===== src/rtl/grid_loader.sv =====
// grid_loader: streams an ASCII '@'/'.' puzzle text into a WIDTH x DEPTH bit grid.
// Optional feature: define GRID_LOADER_CR_SKIP_EN to accept and ignore carriage returns (0x0D).
module grid_loader #(
   parameter int WIDTH = 16,
   parameter int DEPTH = 16
) (
   input  logic                               clk,
   input  logic                               reset,
   input  logic                               clear,
   input  logic                               in_valid,
   input  logic [7:0]                         in_char,
   input  logic                               in_last,
   output logic                               in_ready,
   output logic [WIDTH-1:0]                   mat [DEPTH-1:0],
   output logic                               load,
   output logic                               grid_valid,
   output logic [$clog2(DEPTH+1)-1:0]         rows,
   output logic [$clog2(WIDTH*DEPTH+1)-1:0]   cell_count,
   output logic                               err
);

   localparam int RW = $clog2(DEPTH+1);
   localparam int CW = $clog2(WIDTH+1);
   localparam int NW = $clog2(WIDTH*DEPTH+1);

   typedef enum logic [1:0] {
      S_ACCEPT = 2'd0,
      S_DONE   = 2'd1,
      S_ERR    = 2'd2
   } state_t;

   state_t            r_state;
   state_t            w_state_nx;
   logic [WIDTH-1:0]  r_mat [DEPTH-1:0];
   logic [RW-1:0]     r_rows;
   logic [RW-1:0]     w_rows_nx;
   logic [CW-1:0]     r_col;
   logic [CW-1:0]     w_col_nx;
   logic [CW-1:0]     w_col_adv;
   logic [NW-1:0]     r_cnt;
   logic [NW-1:0]     w_cnt_nx;
   logic              r_load;
   logic              w_load_nx;
   logic              w_set;
   logic              w_hs;
   logic              w_is_at;
   logic              w_is_dot;
   logic              w_is_nl;
   logic              w_cr_ok;
   logic              w_legal;
   logic              w_close;
   logic              w_done;

   assign w_hs     = in_valid && (r_state == S_ACCEPT);
   assign w_is_at  = (in_char == 8'h40);
   assign w_is_dot = (in_char == 8'h2E);
   assign w_is_nl  = (in_char == 8'h0A);
`ifdef GRID_LOADER_CR_SKIP_EN
   assign w_cr_ok  = (in_char == 8'h0D);
`else
   assign w_cr_ok  = 1'b0;
`endif
   assign w_legal  = ((w_is_at || w_is_dot) && (r_col < CW'(WIDTH))) || w_is_nl || w_cr_ok;

   // A row closes on a newline, or on the final character when the row holds anything.
   assign w_col_adv = (w_is_at || w_is_dot) ? (r_col + CW'(1)) : r_col;
   assign w_close   = (w_is_nl || in_last) && (w_col_adv != {CW{1'b0}});
   assign w_done    = in_last || (w_is_nl && w_close && ((r_rows + RW'(1)) == RW'(DEPTH)));

   // Next-state and next-datapath decode for one handshake
   always_comb begin
      w_state_nx = r_state;
      w_rows_nx  = r_rows;
      w_col_nx   = r_col;
      w_cnt_nx   = r_cnt;
      w_set      = 1'b0;
      w_load_nx  = 1'b0;
      if (w_hs) begin
         if (!w_legal) begin
            w_state_nx = S_ERR;
         end else begin
            w_set     = w_is_at;
            w_cnt_nx  = w_is_at ? (r_cnt + NW'(1)) : r_cnt;
            w_col_nx  = w_close ? {CW{1'b0}} : w_col_adv;
            w_rows_nx = w_close ? (r_rows + RW'(1)) : r_rows;
            if (w_done) begin
               w_state_nx = S_DONE;
               w_load_nx  = 1'b1;
            end else begin
               w_state_nx = S_ACCEPT;
            end
         end
      end else begin
         w_state_nx = r_state;
      end
   end

   // State register; reset outranks clear, both return to ACCEPT
   always_ff @(posedge clk) begin
      if (reset) begin
         r_state <= S_ACCEPT;
      end else if (clear) begin
         r_state <= S_ACCEPT;
      end else begin
         r_state <= w_state_nx;
      end
   end

   // Grid, counters and load strobe
   always_ff @(posedge clk) begin
      if (reset || clear) begin
         r_rows <= {RW{1'b0}};
         r_col  <= {CW{1'b0}};
         r_cnt  <= {NW{1'b0}};
         r_load <= 1'b0;
         for (int r = 0; r < DEPTH; r++) begin
            r_mat[r] <= {WIDTH{1'b0}};
         end
      end else begin
         r_rows <= w_rows_nx;
         r_col  <= w_col_nx;
         r_cnt  <= w_cnt_nx;
         r_load <= w_load_nx;
         for (int r = 0; r < DEPTH; r++) begin
            for (int c = 0; c < WIDTH; c++) begin
               if (w_set && (r_rows == RW'(r)) && (r_col == CW'(c))) begin
                  r_mat[r][c] <= 1'b1;
               end
            end
         end
      end
   end

   assign in_ready   = (r_state == S_ACCEPT);
   assign grid_valid = (r_state == S_DONE);
   assign err        = (r_state == S_ERR);
   assign load       = r_load;
   assign rows       = r_rows;
   assign cell_count = r_cnt;
   assign mat        = r_mat;

endmodule


===== config.mk =====
export PLATFORM = ihp-sg13g2
export DESIGN_NAME = grid_loader
export DESIGN_NICKNAME = d
export VERILOG_FILES = /design/src/rtl/grid_loader.sv
export SDC_FILE = /design/constraint.sdc
export NUM_CORES = 1
export LEC_CHECK = 0
export ABC_AREA = 1
export BUFFER_PORTS_ARGS = -buffer_cell sg13g2_buf_1
export CAP_MARGIN = 20
export CORE_ASPECT_RATIO = 2
export CORE_MARGIN = 20
export CORE_UTILIZATION = 56
export CTS_BUF_LIST = sg13g2_buf_8
export DETAILED_ROUTE_END_ITERATION = 12
export PLACE_DENSITY_LB_ADDON = 0.08
export SLEW_MARGIN = 40
export SYNTH_ARGS = -nofsm -noshare
export SYNTH_HDL_FRONTEND = slang
export SYNTH_SLANG_ARGS = --single-unit

===== constraint.sdc =====
create_clock -name clk -period 2.4 [get_ports clk]
set_clock_uncertainty 0.1 [all_clocks]
set_input_delay 0.48 -clock clk [delete_from_list [all_inputs] [get_ports clk]]
set_output_delay 0.48 -clock clk [all_outputs]
set_load 0.02 [all_outputs]

# Word level (Yosys, flattened, before mapping)
# Cells that the tools add are included.
[word_totals] register_bits=278 latch_bits=0 mem_bits_rw=0 romBits=0 in_bits=13 out_inout_bits=274 wordCells=601 n_memories=0
[classes] add_sub_neg=3 mul=0 div=0 magnitude_cmp=1 eq_ne=36 shift=0 mux=7 bitwise_logic=2 n_reduce_logical=291
[ops] op="$logic_and 1x1->1" count=277
[ops] op="$eq 5x4->1 const B" count=16
[ops] op="$eq 5x3->1 const B" count=8
[ops] op="$eq 5x2->1 const B" count=4
[ops] op="$add 5x1->5 const B" count=2
[ops] op="$eq 5x1->1 const B" count=2
[ops] op="$logic_not 5->1" count=2
[ops] op="$mux 5" count=2
[ops] op="$add 9x1->9 const B" count=1
[ops] op="$eq 8x4->1 const B" count=1
[ops] op="$eq 8x6->1 const B" count=1
[ops] op="$eq 8x7->1 const B" count=1
[ops] op="$reduce_and 3->1" count=2
[ops] op="$eq 5x5->1 const B" count=1
[ops] op="$logic_or 1x1->1" count=5
[ops] op="$lt 5x5->1 const B" count=1
[ops] op="$reduce_bool 5->1" count=1
[ops] op="$mux 1" count=4
[ops] op="$reduce_or 3->1" count=1
[ops] op="$eq 2x1->1 const B" count=1
[ops] op="$eq 2x2->1 const B" count=1
[ops] op="$logic_not 2->1" count=1
[ops] op="$mux 2" count=1
[ops] op="$not 1->1" count=2
[ops] op="2 further kinds" count=2

# Depth between registers and ports, before layout
# Gate-level depths: netlist of the first run.
[depth] ltp_word=10 depth_mapped=16 mapped_depth_nobuf=15

# Worst setup path before layout of the first run
# No wires, ideal clock.
[synth_timing] path_kind="input -> register" startpoint="in in_char[1]" endpoint="reg r_mat, in the netlist mat[28]" setup_time_ns=0.128 arrival_ns=1.619 t_required_ns=2.172 setup_slack_ns=0.553 path_stages=14 path_buffers=2 path_cell_list="or2_1 nor2_2 nand2_2 nand2_2 nand2_2 nand2_2 nand2_2 nor2_2 inv_8 nor4_2 buf_8 buf_16 nand3_1 a21oi_2"
[synth_between] elab_chain_cells=8 word_cells_on_any_way=10 cone_classes="eq/ne: 3; mux: 2; reduce/logical: 5"
[synth_rtl] element="start: declaration" line_no="11" source="input logic [7:0] in_char,"
[synth_rtl] element="$eq 8x7->1 or $eq 8x6->1 (tied branches)" line_no="55, 56"
[synth_rtl] element="$logic_or 1x1->1" line_no="63" source="assign w_legal = ((w_is_at || w_is_dot) && (r_col < CW'(WIDTH))) || w_is_nl || w_cr_ok;"
[synth_rtl] element="$logic_and 1x1->1" line_no="63"
[synth_rtl] element="$logic_or 1x1->1" line_no="63"
[synth_rtl] element="$mux 1 (*)" line_no="79" source="if (!w_legal) begin"
[synth_rtl] element="$mux 1 (*)" line_no="78" source="if (w_hs) begin"
[synth_rtl] element="$logic_and 1x1->1 (*) (2 in a row)" line_no="126" source="if (w_set && (r_rows == RW'(r)) && (r_col == CW'(c))) begin"
[synth_rtl] element="end signal: indexed assignment" line_no="117" source="r_mat[r] <= {WIDTH{1'b0}};"
[synth_rtl] element="end: declaration" line_no="34" source="logic [WIDTH-1:0] r_mat [DEPTH-1:0];"
# Every way passes the cells marked *; elsewhere a longest branch is shown, timed or not.
# A chain may end at the register's enable or synchronous reset.

# Worst setup path after layout of the first run
[layout_timing] startpoint="in in_char[2]" endpoint="reg r_mat, in the netlist mat[84]"
# The elaborated chain is that of the path after synthesis.

==> out/results.ini, run 1 <==
[outcome]
status = completed

[clock_network]
cts_buffer_depth = 3
postCtsSetupBuffers = 0
cts_resized = 0
worstSkewPairLatency_ps = 290
root_buffer = buf_8
numCtsBuffers = 44
clock_sinks = 278
clkTransAtPathRegs_ps = 30
htree_levels = 3
cts_tree = built
hold_buffers = 0

[global_route]
antenna_found_initial = 0
gr-total-overflow = 0
grt_pass1_vias = 10700
grt_start_max_net_pins = 9
grt_util_all_layers_pct = 11.7
grt_pass1_wl_um = 79600

[placed_design]
routabilityCongestion = 0.546
post-dp-hpwl_um = 42400
io_buffers = 286
dp_cells = 1890

[timing]
drv_slew = 0
clock.fmax_mhz = 467
fin_crit_ps = 2140
worst_pin_slew_ps = 592
drv_fanout = 0
maxSlewHeadroom_pct = 76.4
fin_setup_tns_ps = 0
fin_crit_sh_pct = 89.2
setup_violations = 0
hold_viol = 0
rsz0062_at_grt = false
holdWs_ps = 179

[yosys]
seq_area_frac_synth_pct = 58.4
syn_area_per_cell_um2 = 18.4
syn-instance-count = 1269
yosysWarnings = 1
syn-cell-area_um2 = 23300
ys_types = 34
synth_top_flop_cell = dfrbpq_1
ys_seq_elements = 278

[setup_path]
worst_setup_path_end_kind = register
arrival_ps = 2200
crit_type = in2reg
path_cells = buf_1 > inv_4 > nand2_1 > nor2_2 > nand2_2 > nand2_2 > nand2_2 > nand2_2 > nand2_2 > nor2_2 > inv_8 > nor4_2 > buf_1 > buf_1 > nand3_1 > a21oi_1
cp-start-kind = input pin
slowest_delay_ps = 240
worstPathRequired_ps = 2460
crit_fanout = 8
cpMostUsedCell = nand2_2
cp_slowest_cell = nor4_2

[drt]
ant_nets = 0
avgViaCountPerCell = 5.29
drt_iter0_drc = 543
drc = 0
wl_um = 53200
wl_metal4_um = 1360
dr.pass1.iters = 4
wl_per_cell_um = 27.4
num_vias = 10300
wl_metal2_um = 27800
wl_metal3_um = 24100

[die]
io-pin-count = 287
die-area_um2 = 60600
taps = 0
chipWidth_um = 184
rows = 75
die-height_um = 329
core_um2 = 40800
start_util_pct = 57.1

[final_layout]
area_delta_synth_final_pct = 20.8
n_antenna_cell = 0
drive_above_1_share_pct = 12.8
num-nets-final = 1949
final_cell_count_no_fill = 1940

[power_and_ir_drop]
leakagePower_uw = 0.901
swShare_pct = 14.2
clock_power_share_pct = 29.5
ir_drop_uv = 5410
p_comb_share_pct = 1.6
power.switching_uw = 1290
power.internal_uw = 7790
seq_power_share_pct = 69.0
p_per_area_nw_per_um2 = 322

[job]
cap_violations = 0

[hold_path]
hold_path_class = reg2reg

==> state kept, by name, indices dropped and copies added, names as in the netlist <==
signal / count
rows: 5
r_col: 5
load: 1
r_state: 2
cell_count: 9
mat: 256
==> routing by layer <==
| layer | up-vias | global-route usage [%] | part of all wire [%] |
|---|---|---|---|
| Metal2 | 4680 | 29.7 | 52 |
| Metal5 | - | 0 | 0 |
| Metal3 | 198 | 18.3 | 45 |
| Metal1 | 5376 | - | - |
| Metal4 | 0 | 0.185 | 2.5 |
==> synthesized netlist by cell type (4+ instances only) <==
cell type	n	area share, %
inv_1	211	4.9
buf_8	6	0.61
buf_1	54	1.7
nor2_2	34	1.6
xnor2_1	4	0.25
buf_16	21	4.1
nor2b_1	7	0.27
nand2_1	28	0.87
nor3_1	9	0.35
dfrbpq_1	278	58
nand2_2	6	0.28
a21oi_1	151	5.9
and2_1	5	0.19
a21oi_2	114	7.1
nand3_1	205	8.0
nor2_1	67	2.1
buf_2	30	1.2
nor4_2	4	0.37
nor3_2	13	0.91
==> worst max-delay path: cells and delay by family <==
kind | cells | cell delay (ps)
AND/OR/NAND/NOR | 10 | 1020
buffers and inverters | 5 | 600
AO/OA/AOI/OAI | 1 | 90
==> power by group through the flow <==
stage	clock network (uW)	logic, uW	registers, uW
finish	2680	143	6270
global route	2850	161	6260
CTS	2690	133	6260
detailed placement	0	132	6330
global placement	0	132	6330
floorplan	0	97.9	6330
==> through the flow <==
stage	cell area, um2	utilization (%)	worst slack [ps]	power [uW]
global placement	27000	66.2	74.9	6460
CTS	28200	69.0	315	9090
global route	28200	69.0	105	9270
floorplan	25300	-	553	6430
detailed placement	27000	66.2	11.4	6460
finish	28200	69.0	260	9080
==> cells in the final DEF, fill, tap and decap left out, types with 2 or more instances in the layout <==
cell	synthesis	routed
a21oi_1	151	151
nor2_2	34	34
nor2b_2	2	2
buf_8	6	56
buf_2	30	13
nor3_1	9	9
nor2_1	67	67
nor3_2	13	13
inv_2	2	3
nand3_1	205	205
nand2_1	28	28
nor2b_1	7	7
nand2b_1	3	3
dfrbpq_1	278	278
o21ai_1	2	2
a21oi_2	114	114
and2_1	5	5
nand4_1	3	3
nor4_2	4	4
inv_1	211	211
xnor2_1	4	4
tiehi	1	278
buf_1	54	434
nand2_2	6	6
==> layout make-up <==
class	count	area [um2]
sequential	278	13600
fill	2039	12600
clock buffer	49	1160
tie	278	2020
clock inverter	1	7.26
inverter	215	1190
timing repair buffer	455	3450
multi-input combinational	664	6750
==> logic make-up (layout without fill, tap and decap cells) <==
family | Yosys count | count (layout) | share of synthesized area, %
DFF | 278 | 278 | 58.4
buffers and inverters | 326 | 720 | 12.6
and+or+nand+nor | 391 | 391 | 15.5
other | 1 | 278 | 0.0311
xor gates and xnor gates | 5 | 5 | 0.311
AOI/OAI and AO/OA | 268 | 268 | 13.1
==> path summary, 6_finish.rpt <==
check        startpoint       end  slack [ps]  cells after the start
max          in_char[2]   mat[84]         260                     16
min            mat[185]  mat[185]         180                      2
max reg2reg    r_col[4]   mat[84]         510                     11
min reg2reg    mat[185]  mat[185]         180                      2
(Power assumes the default switching activity.)
==> inputs of run 2 (changes only) <==
--- a/config.mk
+++ b/config.mk
@@ -10,7 +10,7 @@
 export CAP_MARGIN = 20
 export CORE_ASPECT_RATIO = 2
 export CORE_MARGIN = 20
-export CORE_UTILIZATION = 56
+export CORE_UTILIZATION = 48
 export CTS_BUF_LIST = sg13g2_buf_8
 export DETAILED_ROUTE_END_ITERATION = 12
 export PLACE_DENSITY_LB_ADDON = 0.08
==> out/results.ini, run 2 (synthesis results as in run 1) <==
[clock_network]
cts_buffer_depth = 3
postCtsSetupBuffers = 0
htree_levels = 3
clock_sinks = 278
cts_resized = 0
hold_buffers = 0
cts_tree = built
clkTransAtPathRegs_ps = 30
numCtsBuffers = 44
root_buffer = buf_8
worstSkewPairLatency_ps = 310

[setup_path]
crit_type = in2reg
path_cells = buf_1 > inv_4 > nand2_1 > nor2_2 > nand2_2 > nand2_2 > nand2_2 > nand2_2 > nand2_2 > nor2_2 > inv_8 > nor4_2 > buf_2 > buf_1 > nand3_1 > a21oi_1
worstPathRequired_ps = 2460
arrival_ps = 2070
cp_slowest_cell = buf_1
cpMostUsedCell = nand2_2
cp-start-kind = input pin
worst_setup_path_end_kind = register
slowest_delay_ps = 230
ff2ff_path_depth = 6
crit_fanout = 8

[drt]
wl_um = 56400
wl_metal4_um = 1700
num_vias = 10300
dr.pass1.iters = 4
wl_metal3_um = 25400
ant_nets = 0
avgViaCountPerCell = 5.32
wl_per_cell_um = 29.0
drc = 0
drt_iter0_drc = 527
wl_metal2_um = 29300

[final_layout]
largest_register_ffs = 256
layout_common_cells = 418 x buf_1, 278 x dfrbpq_1, 278 x tiehi
nFillCells = 2649
n_antenna_cell = 0
design_area_um2 = 28300
final_common_cell = buf_1
num-nets-final = 1954
area_delta_synth_final_pct = 21.2
final_cell_count_no_fill = 1945
drive_above_1_share_pct = 13.9

[power_and_ir_drop]
power.total_uw = 9130
ir_drop_uv = 3730
p_per_area_nw_per_um2 = 323
leakagePower_uw = 1.31

[timing]
fin_crit_sh_pct = 83.4
fin_setup_tns_ps = 0
setup_violations = 0
drv_fanout = 0
drv_slew = 0
maxSlewHeadroom_pct = 76.5
worst_pin_slew_ps = 590
worst_slack_ps = 398
fin_crit_ps = 2000
hold_viol = 0
rsz0062_at_grt = false
clock.fmax_mhz = 500

[placed_design]
pre_cts_slack_ps = 115
place_area_um2 = 27100
routabilityCongestion = 0.561
dp_cells = 1895
post-dp-hpwl_um = 44700
io_buffers = 286

[die]
die-area_um2 = 68900
rows = 81
core_um2 = 47600
io-pin-count = 287
die-height_um = 352
taps = 0
start_util_pct = 49.0
chipWidth_um = 196

[global_route]
grt_util_all_layers_pct = 10.9
grt_start_max_net_pins = 9
grt_pass1_vias = 10800
antenna_found_initial = 0
grt_pass1_wl_um = 83500
gr-total-overflow = 0

[job]
cap_violations = 0

[hold_path]
hold_path_class = reg2reg
whs_path_depth = 2

[outcome]
status = completed

## run 2: changes by cell type in the layout (fill, tap and decap cells not counted)
cell	change
buf_2	+17
buf_1	-16
buf_4	+5
buf_8	-1
## run 2: cell type report
cell class / instances / area (um2) / area share, %
Sequential cell: 278 / 13600 / 48.2
Multi-Input combinational cell: 664 / 6750 / 23.9
Timing Repair Buffer: 460 / 3530 / 12.5
Tie cell: 278 / 2020 / 7.14
Inverter: 215 / 1190 / 4.22
Clock buffer: 49 / 1160 / 4.09
Clock inverter: 1 / 7.26 / 0.0257
## run 2: worst paths after layout
check | startpoint | end | slack, ps
hold reg to reg | mat[253] | mat[253] | 180
setup / recovery | in_char[2] | mat[88] | 400
setup reg to reg | r_col[4] | mat[24] | 620
hold / removal | mat[253] | mat[253] | 180
## run 2: report_power, final
part	total, uW	switching [uW]	internal, uW
Combinational	146	120	26.1
Sequential	6260	0.418	6260
Clock	2720	1210	1510
Total	9130	1330	7800
## run 2: worst max-delay path, delay by kind of cell
family          cells  cell delay [ps]
compound gates      1               90
buf+inv             5              580
simple gates       10              900
## run 2: through the flow
| stage | hold WS (ps) | utilization (%) |
|---|---|---|
| final | 181 | 59.4 |
| after global placement | 170 | 56.9 |
| after CTS | 181 | 59.4 |
| after detailed placement | 172 | 56.9 |
| after global routing | 189 | 59.4 |
| after floorplan | 183 | - |
## run 2: layer usage
metal / vias to the layer above / share of wire (%) / GRT usage, %
Metal2: 4742 / 52 / 27.6
Metal3: 208 / 45 / 17.0
Metal1: 5392 / - / -
Metal4: 2 / 3.0 / 0.329
Metal5: - / 0.023 / 0
==> inputs of run 3 (changes only) <==
--- a/config.mk
+++ b/config.mk
@@ -5,7 +5,7 @@
 export SDC_FILE = /design/constraint.sdc
 export NUM_CORES = 1
 export LEC_CHECK = 0
-export ABC_AREA = 1
+export ABC_AREA = 0
 export BUFFER_PORTS_ARGS = -buffer_cell sg13g2_buf_1
 export CAP_MARGIN = 20
 export CORE_ASPECT_RATIO = 2
==> constraint.sdc (replaced) <==
create_clock -name clk -period 1.6 [get_ports clk]
set_clock_uncertainty 0.1 [all_clocks]
set_input_delay 0.32 -clock clk [delete_from_list [all_inputs] [get_ports clk]]
set_output_delay 0.32 -clock clk [all_outputs]
set_load 0.02 [all_outputs]
==> out/results.ini, run 3 <==
[final_layout]
final_cell_count_no_fill = 1832
drive_above_1_share_pct = 9.17
largest_register_ffs = 256
layout_common_cells = 382 x buf_1, 329 x nor2_1, 278 x dfrbpq_1, 278 x tiehi, 257 x a21oi_1
final_common_cell = buf_1
n_antenna_cell = 0
design_area_um2 = 27600
seq_area_um2 = 13600
num-nets-final = 1841
area_delta_synth_final_pct = 28.4
multi_input_comb_area_um2 = 6810
nFillCells = 2301

[die]
die-area_um2 = 64400
rows = 78
chipWidth_um = 190
taps = 0
io-pin-count = 287
core_um2 = 44000
die-height_um = 339
start_util_pct = 48.9

[yosys]
ys_seq_elements = 278
synthTopCellsByArea = dfrbpq_1 63%, nor2_1 11%, a21oi_1 11%
syn-cell-area_um2 = 21500
ys_types = 37
syn_area_per_cell_um2 = 18.8
syn-instance-count = 1144
ys_top_cells_by_count = 330 x nor2_1, 278 x dfrbpq_1, 257 x a21oi_1
synth_compound_area_share_pct = 12.3
synth_top_area_share_pct = 63.3
synth-xor-area-share_pct = 0.337
synth.mux.area_fraction_pct = 0.675
synthSimpleGateAreaFrac_pct = 18.2
seq_area_frac_synth_pct = 63.3
synth_top_flop_cell = dfrbpq_1
yosysWarnings = 1
yosysTopAreaCell = dfrbpq_1
synthMostInstantiatedCell = nor2_1
synth_comb_area_leader = simple AND/OR/NAND/NOR gates

[timing]
hold_viol = 0
worst_slack_ps = 126
rsz0062_at_grt = true
drv_slew = 0
holdWs_ps = 178
drv_fanout = 0
fin_crit_sh_pct = 92.1
maxSlewHeadroom_pct = 85.6
fin_crit_ps = 1470
worst_pin_slew_ps = 362
setup_violations = 0
fin_setup_tns_ps = 0
clock.fmax_mhz = 678

[global_route]
gr-total-overflow = 0
antenna_found_initial = 0
grt_start_max_net_pins = 9
grt_pass1_vias = 9987
grt_pass1_wl_um = 76100
grt_util_all_layers_pct = 10.5

[clock_network]
clock_sinks = 278
root_buffer = buf_8
cts_buffer_depth = 3
htree_levels = 3
clkTransAtPathRegs_ps = 30
cts_tree = built
numCtsBuffers = 44
worstSkewPairLatency_ps = 290

[setup_path]
arrival_ps = 1530
slowest_delay_ps = 200
ff2ff_path_depth = 9
crit_type = reg2reg
crit_fanout = 8
cp_slowest_cell = dfrbpq_1
worst_setup_path_end_kind = register
cp-start-kind = register
path_cells = nor2_2 > nand3_1 > buf_4 > nor4_2 > buf_2 > buf_2 > buf_8 > a21oi_1 > nor2_1
cpMostUsedCell = buf_2
worstPathRequired_ps = 1660

[power_and_ir_drop]
leakagePower_uw = 1.15
p_per_area_nw_per_um2 = 494
ir_drop_uv = 15000

[drt]
highest_layer = Metal5
num_vias = 9625
drt_iter0_drc = 428
wl_per_cell_um = 27.9
wl_metal2_um = 27100
wl_metal3_um = 22400
avgViaCountPerCell = 5.25
wl_um = 51100
drc = 0
wl_metal4_um = 1600
ant_nets = 0
dr.pass1.iters = 5

[placed_design]
post-dp-hpwl_um = 41800
place_area_um2 = 26400
routabilityCongestion = 0.555
dp_cells = 1779
io_buffers = 286
pre_cts_slack_ps = -161

[outcome]
status = completed

[hold_path]
whs_path_depth = 2
hold_path_class = reg2reg

[job]
cap_violations = 0

run 3: cell types whose count changed after synthesis, sizes merged, moves of 8 or more:
cell / previous run / this run
and2: 5 / 18
buf: 111 / 89
inv: 215 / 9
mux2: 0 / 8
nand3: 205 / 13
nor2: 101 / 344
nor3: 22 / 6
nor4: 4 / 18
run 3: logic make-up after synthesis:
group           Yosys count
simple gates            473
compound gates          281
flops                   278
buf+inv                  98
mux                       8
xor+xnor                  5
other cells               1
run 3: where the power goes:
| part | switching (uW) | internal (uW) |
|---|---|---|
| Clock | 1740 | 2260 |
| Sequential | 0.841 | 9400 |
| Combinational | 193 | 57.6 |
| Total | 1930 | 11700 |
run 3: cell type report:
type | instances | area share, %
repair buffers | 450 | 14.3
inverters | 9 | 0.177
clock buffers | 49 | 4.19
tie cells | 278 | 7.31
multi-input cells | 767 | 24.6
clock inverters | 1 | 0.0263
flip-flops and latches | 278 | 49.3
run 3: path summary, 6_finish.rpt:
| kind | start | end | slack (ps) |
|---|---|---|---|
| setup / recovery | r_state[1] | mat[159] | 130 |
| hold / removal | mat[168] | mat[168] | 180 |
| setup reg to reg | r_state[1] | mat[159] | 130 |
| hold reg to reg | mat[168] | mat[168] | 180 |
run 3: per-layer routing:
layer / track usage, % / vias up
Metal3: 16.2 / 189
Metal1: - / 5146
Metal2: 26.8 / 4288
Metal5: 0 / -
Metal4: 0.314 / 2
run 3: metrics by stage:
step,total power [uW],util [%]
after detailed placement,9730,60.0
after CTS,13700,62.6
after global routing,14000,62.7
final,13600,62.7
after floorplan,9660,-
after global placement,9730,60.0
run 3: repair_timing:
action / 4_1_cts / 5_1_grt
setup buffers: 0 / 3
endpoints found under the setup margin: 0 / 58
hold buffers: 0 / 0
resized for setup: 0 / 6
run 3: worst max-delay path, delay by kind of cell (launching register included):
family	cells	cell delay, ps
flip-flops	1	200
AND/OR/NAND/NOR	4	480
buffers and inverters	4	500
AO/OA/AOI/OAI	1	70
